===== src/rtl/onehot_pulse_decoder.sv =====
// Sequential 3-to-8 decoder: accepts a binary code over valid/ready and drives its one-hot line for PULSE_LEN cycles.
// Define DECODER_STICKY_EN to build the sticky bitmap of every line driven since the last clear.
module onehot_pulse_decoder #(
  parameter int W         = 3,
  parameter int N_OUT     = 8,
  parameter int PULSE_LEN = 1
) (
  input  logic             clk,
  input  logic             rst,
  input  logic             in_valid,
  input  logic [W-1:0]     in_code,
  output logic             in_ready,
  output logic             out_valid,
  output logic [N_OUT-1:0] out_onehot,
  input  logic             clr_sticky,
  output logic [N_OUT-1:0] sticky
);

  typedef enum logic {IDLE, DRIVE} state_t;

  localparam logic [7:0] RELOAD = 8'(PULSE_LEN - 1);

  if (N_OUT != 2**W) begin : g_bad_n_out
    $error("onehot_pulse_decoder: N_OUT must equal 2**W");
  end
  if (PULSE_LEN < 1 || PULSE_LEN > 255) begin : g_bad_pulse_len
    $error("onehot_pulse_decoder: PULSE_LEN must be in 1..255");
  end

  state_t           state, next_state;
  logic [7:0]       cnt, next_cnt;
  logic [N_OUT-1:0] next_onehot;
  logic             next_valid;
  logic             accept;
  logic [N_OUT-1:0] decoded;

  assign accept  = in_valid && in_ready;
  assign decoded = {{(N_OUT-1){1'b0}}, 1'b1} << in_code;

  always_ff @(posedge clk or posedge rst) begin
    if (rst) begin
      state      <= IDLE;
      cnt        <= 8'd0;
      out_valid  <= 1'b0;
      out_onehot <= '0;
    end else begin
      state      <= next_state;
      cnt        <= next_cnt;
      out_valid  <= next_valid;
      out_onehot <= next_onehot;
    end
  end

  // An accept on the last DRIVE cycle reloads in place, giving back-to-back pulses with no idle gap.
  always_comb begin
    next_state  = state;
    next_cnt    = cnt;
    next_valid  = out_valid;
    next_onehot = out_onehot;
    case (state)
      IDLE: begin
        if (accept) begin
          next_state  = DRIVE;
          next_cnt    = RELOAD;
          next_valid  = 1'b1;
          next_onehot = decoded;
        end
      end
      DRIVE: begin
        if (cnt != 8'd0) begin
          next_cnt = cnt - 8'd1;
        end else if (accept) begin
          next_cnt    = RELOAD;
          next_valid  = 1'b1;
          next_onehot = decoded;
        end else begin
          next_state  = IDLE;
          next_valid  = 1'b0;
          next_onehot = '0;
        end
      end
      default: begin
        next_state  = IDLE;
        next_cnt    = 8'd0;
        next_valid  = 1'b0;
        next_onehot = '0;
      end
    endcase
  end

  // Ready is held low throughout reset even though the state already reads IDLE.
  always_comb begin
    in_ready = !rst && ((state == IDLE) || (cnt == 8'd0));
  end

`ifdef DECODER_STICKY_EN
  logic [N_OUT-1:0] sticky_q;

  // The accepted bit survives a simultaneous clear; every other bit is cleared.
  always_ff @(posedge clk or posedge rst) begin
    if (rst) begin
      sticky_q <= '0;
    end else if (accept) begin
      sticky_q <= (clr_sticky ? '0 : sticky_q) | decoded;
    end else if (clr_sticky) begin
      sticky_q <= '0;
    end
  end

  assign sticky = sticky_q;
`else
  logic unused_clr_sticky;

  assign unused_clr_sticky = clr_sticky;
  assign sticky            = '0;
`endif

endmodule


===== config.mk =====
export PLATFORM = ihp-sg13g2
export DESIGN_NAME = onehot_pulse_decoder
export DESIGN_NICKNAME = d
export VERILOG_FILES = /design/src/rtl/onehot_pulse_decoder.sv
export SDC_FILE = /design/constraint.sdc
export NUM_CORES = 1
export LEC_CHECK = 0
export BUFFER_PORTS_ARGS = -buffer_cell sg13g2_buf_4
export CORE_MARGIN = 24
export CORE_UTILIZATION = 30
export DETAILED_ROUTE_END_ITERATION = 6
export GPL_ROUTABILITY_DRIVEN = 0
export SLEW_MARGIN = 15
export SYNTH_ARGS = -nofsm -noshare
export SYNTH_HDL_FRONTEND = slang
export SYNTH_SLANG_ARGS = --single-unit

===== constraint.sdc =====
create_clock -name clk -period 3 [get_ports clk]
set_clock_uncertainty 0.2 [all_clocks]
set_input_delay 0.3 -clock clk [delete_from_list [all_inputs] [get_ports clk]]
set_output_delay 0.3 -clock clk [all_outputs]
set_load 0.01 [all_outputs]

===== ihp-sg13g2_excerpts/config.mk =====
# From ihp-sg13g2/config.mk (excerpt)
# A value set with ?= is a default, which the design's own settings replace.
export DONT_USE_CELLS += \
sg13g2_lgcp_1 \
sg13g2_sighold \
sg13g2_slgcp_1 \
sg13g2_dfrbp_2
export IO_PLACER_V ?= Metal2
export IO_PLACER_H ?= Metal3
export CORE_MARGIN ?= 17.5
export PLACE_DENSITY ?= 0.65
export MIN_ROUTING_LAYER    ?= Metal2
export MAX_ROUTING_LAYER    ?= Metal5

===== ihp-sg13g2_excerpts/tech.lef =====
# From ihp-sg13g2/lef/sg13g2_tech.lef (excerpt)
LAYER Metal2
  TYPE ROUTING ;
  DIRECTION VERTICAL ;
  PITCH 0.48 ;
  WIDTH 0.20 ;
END Metal2
LAYER Metal3
  TYPE ROUTING ;
  DIRECTION HORIZONTAL ;
  PITCH 0.42 ;
  WIDTH 0.20 ;
END Metal3
LAYER Metal4
  TYPE ROUTING ;
  DIRECTION VERTICAL ;
  PITCH 0.48 ;
  WIDTH 0.20 ;
END Metal4
LAYER Metal5
  TYPE ROUTING ;
  DIRECTION HORIZONTAL ;
  PITCH 0.42 ;
  WIDTH 0.20 ;
END Metal5
# From ihp-sg13g2/lef/sg13g2_stdcell.lef (excerpt)
SITE CoreSite
  CLASS CORE ;
  SIZE 0.48 BY 3.78 ;
END CoreSite

===== ihp-sg13g2_excerpts/setRC.tcl =====
# From ihp-sg13g2/setRC.tcl (excerpt)
# kohm/um and pF/um, for estimates until the routed wires are extracted.
set_layer_rc -layer Metal2 -resistance 2.53519E-03 -capacitance 1.69121E-04
set_layer_rc -layer Metal3 -resistance 1.54329E-03 -capacitance 1.82832E-04
set_layer_rc -layer Metal4 -resistance 6.31424E-04 -capacitance 1.66454E-04
set_layer_rc -layer Metal5 -resistance 6.84051E-04 -capacitance 8.57431E-05
set_wire_rc -signal -resistance 2.07259E-03 -capacitance 1.73072E-04
set_wire_rc -clock -resistance 2.48603E-03 -capacitance 1.44812E-04

===== ihp-sg13g2_excerpts/cells.lib =====
/* Parts of the Liberty data used for synthesis and timing (excerpt, values as in the source). It
   holds, for a selection of cell families, the type with the most total area after synthesis (run
   1). Some cells of the worst setup path after synthesis (run 1) are included. Delay tables are
   given for some arcs of that path. The other tables are samples, cut to their first index points.
   Other cells, attributes and tables are omitted. */
/* ihp-sg13g2/lib/sg13g2_stdcell_typ_1p20V_25C.lib */
library (sg13g2_stdcell_typ_1p20V_25C) {
  delay_model : table_lookup;
  capacitive_load_unit (1,pf);
  leakage_power_unit : "1pW";
  time_unit : "1ns";
  voltage_unit : "1V";
  input_threshold_pct_fall : 50;
  input_threshold_pct_rise : 50;
  nom_temperature : 25;
  nom_voltage : 1.2;
  output_threshold_pct_fall : 50;
  output_threshold_pct_rise : 50;
  slew_lower_threshold_pct_fall : 20;
  slew_lower_threshold_pct_rise : 20;
  slew_upper_threshold_pct_fall : 80;
  slew_upper_threshold_pct_rise : 80;
  operating_conditions (sg13g2_stdcell_typ_1p20V_25C) {
    process : 1;
    temperature : 25;
    voltage : 1.2;
  }
  power_lut_template (POWER_7x7ds1) {
    variable_1 : input_transition_time;
    variable_2 : total_output_net_capacitance;
  }
  lu_table_template (TIMING_DELAY_7x7ds1) {
    variable_1 : input_net_transition;
    variable_2 : total_output_net_capacitance;
  }
  power_lut_template (passive_POWER_7x1ds1) {
    variable_1 : input_transition_time;
  }
  cell (sg13g2_a21o_1) {
    area : 12.7008;
    cell_leakage_power : 158.296;
    pin (X) {
      direction : "output";
      function : "((A1*A2)+B1)";
      internal_power () {
        related_pin : "B1";
        rise_power (POWER_7x7ds1) {
          index_1 ("0.0186, 0.0966");
          index_2 ("0.001, 0.0234, 0.039");
          values ( \
            "0.0061412, 0.0065501, 0.00655151", \
            "0.00579136, 0.00613839, 0.00627015" \
          );
        }
      }
    }
    pin (A1) {
      direction : "input";
      capacitance : 0.00271758;
    }
    pin (A2) {
      direction : "input";
      capacitance : 0.00280734;
    }
    pin (B1) {
      direction : "input";
      capacitance : 0.00263163;
    }
  }
  cell (sg13g2_buf_1) {
    area : 7.2576;
    cell_leakage_power : 110.317;
    pin (X) {
      direction : "output";
      function : "A";
      timing () {
        related_pin : "A";
        timing_sense : positive_unate;
        timing_type : combinational;
        cell_fall (TIMING_DELAY_7x7ds1) {
          index_1 ("0.0186, 0.0966, 0.174, 0.3294, 0.6408, 1.263, 2.5074");
          index_2 ("0.001, 0.0234, 0.039, 0.0648, 0.108, 0.18, 0.3");
          values ( \
            "0.0526983, 0.107891, 0.142774, 0.200168, 0.296146, 0.455843, 0.722237", \
            "0.0854813, 0.142136, 0.177085, 0.234525, 0.330515, 0.491617, 0.756459", \
            "0.105421, 0.163464, 0.198522, 0.256115, 0.352066, 0.511884, 0.778005", \
            "0.132725, 0.194589, 0.229552, 0.287209, 0.383192, 0.54323, 0.809102", \
            "0.16867, 0.237272, 0.27227, 0.32979, 0.425438, 0.585066, 0.851331", \
            "0.212305, 0.292907, 0.329177, 0.387075, 0.482603, 0.641712, 0.908017", \
            "0.262584, 0.362418, 0.402889, 0.463657, 0.559591, 0.719389, 0.985341" \
          );
        }
      }
    }
    pin (A) {
      direction : "input";
      capacitance : 0.00226339;
    }
  }
  cell (sg13g2_dfrbpq_1) {
    area : 48.9888;
    cell_leakage_power : 510.516;
    pin (Q) {
      direction : "output";
      function : "IQ";
    }
    pin (CLK) {
      direction : "input";
      capacitance : 0.00276968;
      internal_power () {
        rise_power (passive_POWER_7x1ds1) {
          index_1 ("0.0186, 0.0966, 0.174");
          values ( \
            "0.0110468, 0.0106605, 0.0106869" \
          );
        }
      }
    }
    pin (D) {
      direction : "input";
      capacitance : 0.00141962;
    }
    pin (RESET_B) {
      direction : "input";
      capacitance : 0.00508666;
    }
    ff (IQ,IQN) {
      clear : "RESET_B'";
      clocked_on : "CLK";
      next_state : "D";
    }
  }
  cell (sg13g2_nor4_1) {
    area : 10.8864;
    pin (Y) {
      direction : "output";
      function : "!(A+B+C+D)";
      timing () {
        related_pin : "D";
        timing_sense : negative_unate;
        timing_type : combinational;
        cell_rise (TIMING_DELAY_7x7ds1) {
          index_1 ("0.0186, 0.0966, 0.174, 0.3294, 0.6408, 1.263, 2.5074");
          index_2 ("0.001, 0.0234, 0.039, 0.0648, 0.108, 0.18, 0.3");
          values ( \
            "0.0712824, 0.340684, 0.524092, 0.827121, 1.33399, 2.17858, 3.58569", \
            "0.0957404, 0.36616, 0.550425, 0.854404, 1.36177, 2.2068, 3.61504", \
            "0.114737, 0.393262, 0.577371, 0.881373, 1.38924, 2.23396, 3.64324", \
            "0.142229, 0.450934, 0.636209, 0.939482, 1.44672, 2.29249, 3.70033", \
            "0.181979, 0.553765, 0.752806, 1.06226, 1.56895, 2.41377, 3.82111", \
            "0.239627, 0.705366, 0.941185, 1.28362, 1.81035, 2.65385, 4.05714", \
            "0.326447, 0.919395, 1.21411, 1.62979, 2.23262, 3.13332, 4.55137" \
          );
        }
      }
    }
    pin (A) {
      direction : "input";
      capacitance : 0.00298675;
    }
    pin (B) {
      direction : "input";
      capacitance : 0.003003;
    }
    pin (C) {
      direction : "input";
      capacitance : 0.00297233;
    }
    pin (D) {
      direction : "input";
      capacitance : 0.00283259;
    }
  }
  cell (sg13g2_nor4_2) {
    area : 21.7728;
    cell_leakage_power : 199.535;
    pin (Y) {
      direction : "output";
      function : "!(A+B+C+D)";
    }
    pin (A) {
      direction : "input";
      capacitance : 0.00575888;
    }
    pin (B) {
      direction : "input";
      capacitance : 0.00571716;
    }
    pin (C) {
      direction : "input";
      capacitance : 0.00567206;
    }
    pin (D) {
      direction : "input";
      capacitance : 0.00553397;
    }
  }
}

## After elaboration in Yosys (flattened, before gate mapping)

Index checks and enable logic that the tools add are counted.

- Bits in registers: 18
- Bits of input ports: 7
- Output and inout bits: 18
- Logic and storage cells: 29

- $add $sub $neg: 1
- Eq/ne operators: 2
- Shift-type cells: 1
- Multiplexer cells: 13
- Bitwise operators: 1
- Reduce and logical (&&, ||, !) cells: 7

Operators with widths:

| cell | number |
|---|---|
| two-way mux 8 bit | 5 |
| one-hot mux 8 bit (2 select lines) | 2 |
| logical NOT 8 bit | 1 |
| nonzero test 8 bit | 1 |
| << shifter 1 x 3 -> 8 bit (first input constant) | 1 |
| subtractor 8 x 1 -> 8 bit (second input constant) | 1 |
| two-way mux 1 bit | 4 |
| != test 2 bit (second input constant) | 2 |
| one-hot mux 1 bit (2 select lines) | 2 |
| logical AND 1 bit | 2 |
| AND reduction 2 bit | 1 |
| logical NOT 1 bit | 1 |
| logical OR 1 bit | 1 |
| inverter 1 bit | 1 |

## Longest topological paths before layout

Gate-level depths: netlist (run 1).

- Depth after elaboration: 7
- Mapped depth: 6
- Gate-level depth less buffers: 4

## Least setup slack after synthesis (run 1)

Ideal clock, no wire load.

- Path kind: in2reg
- From: input rst
- To: register out_onehot[4]
- Library setup time: 0.117 ns
- Data arrival time: 1.180 ns
- Data required time: 2.683 ns
- Path slack: 1.503 ns
- Stages on the path: 5
- Buffers on the path: 1
- Path through: inv_1 nand2_1 buf_1 nor4_1 a21o_1

- Cells in the longest elaborated chain, start to end: 6
- Elaborated cells between the ends (all ways): 8
- Those cells by class: eq/ne (1); mux (3); reduce/logical (4)

Ends and longest elaborated chain:

| what | line | source |
|---|---|---|
| start: declaration | 9 | `input logic rst,` |
| logical NOT 1 bit (*) | 93 | `in_ready = !rst && ((state == IDLE) \|\| (cnt == 8'd0));` |
| logical AND 1 bit (*) | 93 |  |
| logical AND 1 bit (*) | 37 | `assign accept = in_valid && in_ready;` |
| two-way mux 8 bit | 72 | `end else if (accept) begin` |
| two-way mux 8 bit | 70 | `if (cnt != 8'd0) begin` |
| one-hot mux 8 bit (2 select lines) | 60 | `case (state)` |
| end signal: assignment | 50 | `out_onehot <= next_onehot;` |
| end: declaration | 14 | `output logic [N_OUT-1:0] out_onehot,` |

Every way passes the cells marked *; elsewhere a longest branch is shown, timed or not. The select of a mux whose other input is x is not followed.
A chain may end at the register's enable or synchronous reset.

## Worst setup path after layout (run 1)

- From: register cnt[4]
- To: output in_ready

- Cells in the longest elaborated chain, start to end: 3

Ends and longest elaborated chain:

| what | line | source |
|---|---|---|
| start: declaration | 31 | `logic [7:0] cnt, next_cnt;` |
| start signal: assignment | 48 | `cnt <= next_cnt;` |
| logical NOT 8 bit | 93 |  |
| logical OR 1 bit | 93 |  |
| logical AND 1 bit | 93 |  |
| end: declaration | 12 | `output logic in_ready,` |

No other way between the ends.

## The excerpt's cells in the synthesized netlist (run 1)

Cells by type:

| library cell | number | area (um2) |
|---|---|---|
| dfrbpq_1 | 18 | 881.8 |
| a21o_1 | 8 | 101.6 |
| nor4_2 | 4 | 87.1 |
| nor4_1 | 7 | 76.2 |
| buf_1 | 10 | 72.6 |
| other types (18) | 60 | 576.8 |
| all cells | 107 | 1796.1 |

## Worst setup path after synthesis (run 1), arc by arc

Ideal clock, no wire load.

- Path kind: in2reg
- Input arrival: 0.3000 ns

Arc by arc:

| library cell | timing arc | transitions | slew at the input (ns) | load capacitance (pF) | cell delay (ns) |
|---|---|---|---|---|---|
| inv_1 | A -> Y | fall -> rise | 0.0000 | 0.0947 | 0.2714 |
| nand2_1 | A -> Y | rise -> fall | 0.3868 | 0.0164 | 0.2148 |
| buf_1 | A -> X | fall -> fall | 0.1678 | 0.0319 | 0.1809 |
| nor4_1 | D -> Y | fall -> rise | 0.1066 | 0.0027 | 0.1187 |
| a21o_1 | B1 -> X | rise -> rise | 0.1176 | 0.0014 | 0.0940 |

- Data arrival time: 1.1798 ns
- Data required time: 2.6832 ns
- Path slack: 1.5034 ns

==> impl_metrics.csv, run 1 <==
group,metric,value,unit
worst_setup_path,crit_type,"reg2out",
floorplanning,die_x,125,µm
routing,drc,0,
timing,hold_viol_final,0,
routing,vias,775,
synthesis,yosys_warnings,1,
synthesis,synthMuxAreaShare,5.25,%
cells_and_area,drive_above_1_share,20.8,%
synthesis,ys_top_cells_by_area,"dfrbpq_1 49%, a21o_1 5.7%, nor4_2 4.8%",
clock_network,cts_hold_buf,0,
floorplanning,chipHeight,125,µm
worst_setup_path,cp-start-kind,"flop",
clock_network,clk_pin_slew,0.04,ns
floorplanning,taps,0,
cells_and_area,fillers,349,
clock_network,clock_latency,0.19,ns
synthesis,synthesis.instances,107,
worst_setup_path,crit_fanout,7,
cells_and_area,nets,137,
clock_network,cts_buffers,5,
clock_network,cts_resized,0,
timing,drv_slew,0,
worst_setup_path,cp-end-kind,"output pin",
global_routing,grt_pass1_wl,5.46,mm
cells_and_area,utilization,37.5,%
worst_setup_path,worst_path_dominant_cell_family,"simple AND/OR/NAND/NOR gates",
timing,rsz0062_at_grt,"false",
flow_run,cap_violations,0,
synthesis,yosysTopAreaCellShare,49.1,%
synthesis,yosysTopAreaCell,"dfrbpq_1",
synthesis,yosysSeqAreaShare,49.1,%
worst_setup_path,path_cells,"nor4_2, a21oi_2, buf_1, nor2_1, buf_4",
synthesis,yosysMostFrequentCell,"dfrbpq_1",
timing,max-slew-margin-rel,90.8,%
synthesis,yosys.area_share.xor_xnor,0,%
power,ir_worst_vdd,1.83,mV
cells_and_area,area_delta_synth_final,15.9,%
timing,setup_viol,0,
timing,drv_fanout,0,
synthesis,synthSimpleGateAreaFrac,22.5,%
timing,tns,0,ns
synthesis,synth_comb_area_leader,"simple AND/OR/NAND/NOR gates",
clock_network,cts_buffer_depth,2,
place,io_buffers,15,
place,dp_hpwl,2.63,mm
synthesis,synth-seq-cells,18,
global_routing,grt_overflow_total,0,
timing,fmax,601,MHz
synthesis,synth_compound_area_share,14.4,%
timing,fin_crit,1.66,ns
cells_and_area,regArea,882,µm²
routing,dr.pass1.iters,4,
floorplanning,core,0.00555,mm²
global_routing,grt_max_degree,9,
timing,worst_slew_pin_slew,0.230,ns
routing,routed_wirelength,3.34,mm
global_routing,grt_use_total,3.20,%
power,p_leak,227,nW
synthesis,ys_types,23,
floorplanning,die-area,0.0157,mm²
clock_network,cts_root_buffer,"buf_4",
status,status,"finished clean",
worst_setup_path,required,2.50,ns
clock_network,htreeDepth,2,
routing,vias_per_cell,5.96,
routing,postRouteAntennaNets,0,
clock_network,tritoncts,"done",
timing,hold_ws,0.115,ns
clock_network,cts_setup_buffers,0,
floorplanning,ioPinCount,25,
timing,fin_crit_sh,55.5,%
synthesis,synth_commonest_cells,"18 x dfrbpq_1, 10 x buf_1, 10 x nand2_1",
worst_setup_path,crit_path_max_incr_delay,0.23,ns
synthesis,synth_area_per_cell,16.8,µm²
worst_setup_path,cp_num_buf_inv,2,
routing,wl_per_cell,25.7,µm
power,powerDensity,467,mW/mm²
worst_setup_path,critPathSlowestCell,"dfrbpq_1",
global_routing,first_global_vias,856,
worst_setup_path,cp.arrival,1.16,ns
synthesis,syn_area,0.00180,mm²
cells_and_area,multi_input_area,758,µm²
clock_network,cts_sinks,18,
routing,dr.first_iter.drc_count,73,
worst_hold_path,hold_path.class,"reg2reg",
global_routing,antenna_found_initial,0,
synthesis,synth_flop_cell,"dfrbpq_1",
floorplanning,num_rows,19,
cells_and_area,diodes,0,
floorplanning,start_util,32.4,%
[cells by family (layout without fill, tap and decap cells)]
family | Yosys count | after routing
muxes | 5 | 5
other | 1 | 8
buffers and inverters | 19 | 35
and+or+nand+nor | 40 | 40
AOI/OAI and AO/OA | 24 | 24
DFF | 18 | 18
[per-layer routing]
layer,routed length (µm),track usage (%),share of wire [%],vias up
Metal4,75,0,2.2,0
Metal2,1960,8.59,59,352
Metal5,0,0,0,-
Metal3,1300,4.68,39,9
Metal1,-,-,-,414
[state kept, by name, summed over array words and instances, names as in the netlist]
name        count
cnt             8
out_onehot      8
out_valid       1
state           1
[report_power, final]
part	switching, mW	internal (mW)	total, mW
Clock	0.0578	0.0632	0.121
Combinational	0.154	0.170	0.324
Sequential	0.0589	0.468	0.527
Total	0.271	0.700	0.971
[layout by cell type, fill, tap and decap left out, drive strengths merged]
cell type / synthesis / final
nand2: 10 / 10
nor3: 2 / 2
inv: 7 / 9
nor4: 11 / 11
or3: 1 / 1
dfrbpq: 18 / 18
nor2: 4 / 4
or2: 1 / 1
mux2: 5 / 5
nand2b: 6 / 6
o21ai: 7 / 7
a22oi: 4 / 4
a21o: 8 / 8
a21oi: 5 / 5
buf: 12 / 26
tielo: 1 / 8
and2: 1 / 1
nor2b: 4 / 4
[final timing paths]
path	start	to	slack [ns]	cells past startpoint
max in group asynchronous	rst	cnt[7]	2.09	3
max	cnt[4]	in_ready	1.34	5
min in group asynchronous	rst	out_onehot[7]	0.24	2
max reg2reg	cnt[4]	out_onehot[5]	1.62	5
min	out_onehot[3]	out_onehot[3]	0.11	1
min reg2reg	out_onehot[3]	out_onehot[3]	0.11	1
[metrics by stage]
step | cells | power [mW] | worst slack (ns) | area [µm²]
floorplan | 114 | 0.747 | 1.50 | 1850
global placement | 123 | 0.843 | 1.50 | 2000
detailed placement | 123 | 0.858 | 1.49 | 2000
CTS | 130 | 0.979 | 1.33 | 2080
global route | 130 | 1.03 | 1.22 | 2080
finish | 130 | 0.971 | 1.34 | 2080
[layout make-up]
class | count | share of cell area, %
clock inverters | 2 | 0.523
repair buffers | 21 | 12.6
clock buffers | 5 | 3.49
tie cells | 8 | 2.79
flip-flops and latches | 18 | 42.4
multi-input cells | 69 | 36.4
inverters | 7 | 1.83
Power figures use the tool's default switching activity.
==> run 2: changes to the inputs <==
- clock period: 3 -> 1.4 ns (I/O delays scaled with it)
==> impl_metrics.csv, run 2 (synthesis gave the netlist of run 1 again) <==
group,metric,value,unit
status,status,"finished clean",
worst_setup_path,crit_type,"reg2out",
worst_setup_path,cp-end-kind,"output pin",
routing,routed_wirelength,3.23,mm
power,ir_worst_vdd,2.84,mV
worst_setup_path,cp_num_buf_inv,2,
clock_network,cts_buffer_depth,2,
clock_network,htreeDepth,2,
floorplanning,die-area,0.0157,mm²
place,io_buffers,15,
worst_hold_path,hold_path.class,"in2reg",
cells_and_area,area_delta_synth_final,21.6,%
timing,layout_setup_ws,0.0607,ns
cells_and_area,nets,146,
clock_network,cts_sinks,18,
floorplanning,num_rows,19,
worst_setup_path,path_cells,"nor4_2, a21oi_2, buf_2, nor2_1, buf_4",
routing,vias_per_cell,5.71,
clock_network,cts_resized,0,
timing,fmax,747,MHz
worst_setup_path,crit_fanout,7,
clock_network,cts_root_buffer,"buf_4",
timing,hold_viol_final,0,
place,place_worst_setup_slack,0.0730,ns
floorplanning,die_x,125,µm
cells_and_area,drive_above_1_share,21.6,%
clock_network,cts_buffers,5,
place,dp_hpwl,2.52,mm
timing,setup_viol,0,
global_routing,grt_overflow_total,0,
timing,drv_slew,0,
worst_setup_path,worst_path_dominant_cell_family,"simple AND/OR/NAND/NOR gates",
worst_setup_path,critPathSlowestCell,"dfrbpq_1",
routing,drc,0,
global_routing,grt_max_degree,9,
routing,wl_per_cell,23.2,µm
global_routing,grt_use_total,2.94,%
global_routing,first_global_vias,837,
cells_and_area,final_common_cell,"buf_4",
worst_setup_path,crit_path_max_incr_delay,0.22,ns
timing,max-slew-margin-rel,90.5,%
worst_setup_path,required,1.06,ns
power,p_leak,222,nW
clock_network,tritoncts,"done",
timing,tns,0,ns
global_routing,antenna_found_initial,0,
power,p_total,2.11,mW
floorplanning,taps,0,
routing,dr.first_iter.drc_count,25,
clock_network,clk_pin_slew,0.04,ns
routing,postRouteAntennaNets,0,
flow_run,cap_violations,0,
cells_and_area,fillers,351,
timing,fin_crit_sh,95.7,%
worst_setup_path,ff2ff_setup_slack,0.13,ns
floorplanning,core,0.00555,mm²
clock_network,clock_latency,0.18,ns
timing,fin_crit,1.34,ns
floorplanning,ioPinCount,25,
routing,vias,793,
floorplanning,chipHeight,125,µm
routing,dr.pass1.iters,4,
worst_setup_path,cp-start-kind,"flop",
timing,rsz0062_at_grt,"false",
cells_and_area,final_cell_mix,"20 x buf_4, 18 x dfrbpq_1, 10 x nand2_1, 10 x buf_1, 9 x inv_1",
cells_and_area,reg.largest.list,"cnt: 8 flops, out_onehot: 8 flops",
timing,drv_fanout,0,
floorplanning,start_util,32.4,%
worst_setup_path,cp.arrival,1.00,ns
power,powerDensity,965,mW/mm²
timing,hold_ws,0.0446,ns
timing,worst_slew_pin_slew,0.238,ns
global_routing,grt_pass1_wl,5.10,mm
cells_and_area,diodes,0,
==> run 2: cell count changes in the layout (fill, tap and decap cells not counted) <==
cell	before	now
buf_8	0	1
buf_2	0	2
dlygate4sd3_1	0	2
buf_1	6	10
==> run 2: worst min-delay path: stages <==
cell     delay (ns)
buf_4          0.06
nand2_1        0.07
nor4_1         0.05
a21o_1         0.08
==> run 2: what timing repair did <==
item,CTS,global route
pin swaps,1,2
hold buffers,2,0
endpoints found under the hold margin,4,0
endpoints found under the setup margin,1,1
setup buffers,1,2
==> run 2: cell type report <==
class,count,area [µm²],area share (%)
tie,8,58.1,2.66
multi-input combinational,69,758,34.7
sequential,18,882,40.4
inverter,7,38.1,1.74
timing repair buffer,30,365,16.7
clock buffer,5,72.6,3.32
clock inverter,2,10.9,0.498
==> run 2: metal layers <==
metal	wire, µm	track usage, %
Metal4	19	0
Metal5	0	0
Metal2	1820	7.39
Metal3	1390	4.68
==> run 2: path summary, 6_finish.rpt <==
check                           endpoint          start  depth (start not counted)
max in group asynchronous         cnt[4]            rst                          5
max reg2reg                out_onehot[4]         cnt[4]                          5
min reg2reg                out_onehot[5]  out_onehot[5]                          1
min                        out_onehot[7]     in_code[0]                          4
max                             in_ready         cnt[4]                          5
min in group asynchronous  out_onehot[0]            rst                          3
==> run 2: report_power, final <==
group	switching, mW	internal, mW	total (mW)
combinational	0.343	0.394	0.737
sequential	0.120	1.00	1.12
clock	0.112	0.135	0.248
==> run 2: metrics by stage <==
step	std cells	area, µm²	utilization [%]
2_1_floorplan	114	1850	-
3_3_place_gp	127	2050	36.9
3_5_place_dp	127	2050	36.9
4_1_cts	137	2170	39.1
5_1_grt	139	2180	39.4
6_report	139	2180	39.4
==> run 3: changes to the inputs <==
- clock period: 1.4 -> 1.3 ns (I/O delays scaled with it)
==> impl_metrics.csv, run 3 (synthesis gave the netlist of run 1 again) <==
group,metric,value,unit
status,status,"finished clean",
floorplanning,start_util,32.4,%
power,p_comb_share,40.8,%
timing,tns,0,ns
cells_and_area,drive_above_1_share,26.7,%
timing,fin_crit,1.28,ns
power,powerDensity,1060,mW/mm²
timing,rsz0062_at_grt,"true",
clock_network,clock_latency,0.19,ns
global_routing,grt_max_degree,9,
clock_network,cts_buffers,5,
timing,hold_ws,0.0267,ns
cells_and_area,final_common_cell,"buf_4",
global_routing,grt_pass1_wl,5.57,mm
power,p_total,2.46,mW
cells_and_area,utilization,41.6,%
timing,worst_slew_pin_slew,0.265,ns
cells_and_area,area_delta_synth_final,28.5,%
place,dp_hpwl,2.76,mm
clock_network,cts_buffer_depth,2,
clock_network,clk_pin_slew,0.04,ns
timing,hold_viol_final,0,
global_routing,first_global_vias,874,
worst_hold_path,hold_path.class,"in2async",
floorplanning,ioPinCount,25,
power,ir_worst_vdd,5.84,mV
power,clkPwrFrac,11.0,%
power,switching_share,27.9,%
worst_setup_path,cp.arrival,0.95,ns
global_routing,grt_use_total,3.27,%
worst_setup_path,cp-end-kind,"output pin",
floorplanning,chipHeight,125,µm
routing,drc,0,
timing,drv_slew,0,
routing,dr.first_iter.drc_count,46,
routing,postRouteAntennaNets,0,
cells_and_area,multi_input_area,787,µm²
clock_network,tritoncts,"done",
power,p_leak,215,nW
power,intPower,1.77,mW
cells_and_area,final_cell_mix,"21 x buf_4, 17 x dfrbpq_1, 14 x buf_1, 9 x nand2_1",
worst_setup_path,crit_path_max_incr_delay,0.20,ns
cells_and_area,reg.largest.list,"cnt: 8 flops, out_onehot: 8 flops",
place,io_buffers,15,
routing,routed_wirelength,3.56,mm
clock_network,cts_sinks,18,
routing,wl_per_cell,24.4,µm
global_routing,antenna_found_initial,0,
cells_and_area,nets,153,
timing,fin_crit_sh,98.8,%
timing,max-slew-margin-rel,89.4,%
timing,fmax,779,MHz
worst_setup_path,crit_type,"reg2out",
timing,drv_fanout,0,
cells_and_area,regArea,884,µm²
clock_network,htreeDepth,2,
floorplanning,die_x,125,µm
floorplanning,die-area,0.0157,mm²
cells_and_area,fillers,350,
worst_setup_path,path_cells,"nor4_2, a21oi_2, buf_8, nor2_2, buf_4",
worst_setup_path,ff2ff_setup_slack,0.04,ns
timing,setup_viol,0,
global_routing,grt_overflow_total,0,
worst_setup_path,critPathSlowestCell,"dfrbpq_2",
power,p_sw,0.685,mW
routing,vias,822,
floorplanning,core,0.00555,mm²
place,dp_cells,131,
flow_run,cap_violations,0,
cells_and_area,final_cells,146,
floorplanning,num_rows,19,
worst_setup_path,required,0.97,ns
worst_setup_path,crit_fanout,6,
routing,dr.pass1.iters,3,
cells_and_area,diodes,0,
floorplanning,taps,0,
routing,vias_per_cell,5.63,
worst_setup_path,cp-start-kind,"flop",
clock_network,cts_root_buffer,"buf_4",
power,seqPwrFrac,48.2,%
run 3: final timing paths:
check                      cells after the start             to     startpoint
setup / recovery                               5       in_ready         cnt[6]
hold / removal                                 2          state            rst
setup reg to reg                               6  out_onehot[4]         cnt[6]
hold reg to reg                                1  out_onehot[7]  out_onehot[7]
max in group asynchronous                      3      out_valid            rst
min in group clk                               4  out_onehot[1]     in_code[0]
run 3: cell type report:
class / count / area share (%)
inverter: 7 / 1.73
tie: 8 / 2.52
clock buffer: 5 / 3.14
clock inverter: 2 / 0.472
timing repair buffer: 37 / 19.7
sequential: 18 / 38.3
multi-input combinational: 69 / 34.1
run 3: metal layers:
metal	vias up	track usage (%)	wire length, µm
Metal5	-	0	0
Metal4	0	0	20
Metal3	4	5.11	1470
Metal2	366	8.36	2070
Metal1	452	-	-
run 3: worst max-delay path: cells and delay by family, from the launching register on:
family                 cells  cell delay, ns
DFF                        1            0.20
buffers and inverters      2            0.19
AOI/OAI and AO/OA          1            0.12
and+or+nand+nor            2            0.25
run 3: power groups by stage:
stage	combinational (mW)	sequential (mW)	clock (mW)
floorplan	0.515	1.21	0
global placement	0.811	1.19	0
global route	1.09	1.21	0.305
CTS	0.885	1.19	0.279
detailed placement	0.838	1.20	0
finish	1.00	1.18	0.270
run 3: through the flow:
stage | setup WS [ns] | area (µm²)
finish | 0.0160 | 2310
detailed placement | 0.0144 | 2080
global route | -0.0451 | 2310
CTS | 0.000903 | 2230
global placement | 0.0852 | 2080
floorplan | 0.165 | 1850
run 3: timing repair:
action / in CTS / in global routing
gates cloned: 0 / 0
setup endpoints to repair: 2 / 9
endpoints found under the hold margin: 5 / 0
resized for setup: 1 / 10
setup buffers: 3 / 3
pin swaps: 3 / 12
hold buffers: 2 / 0
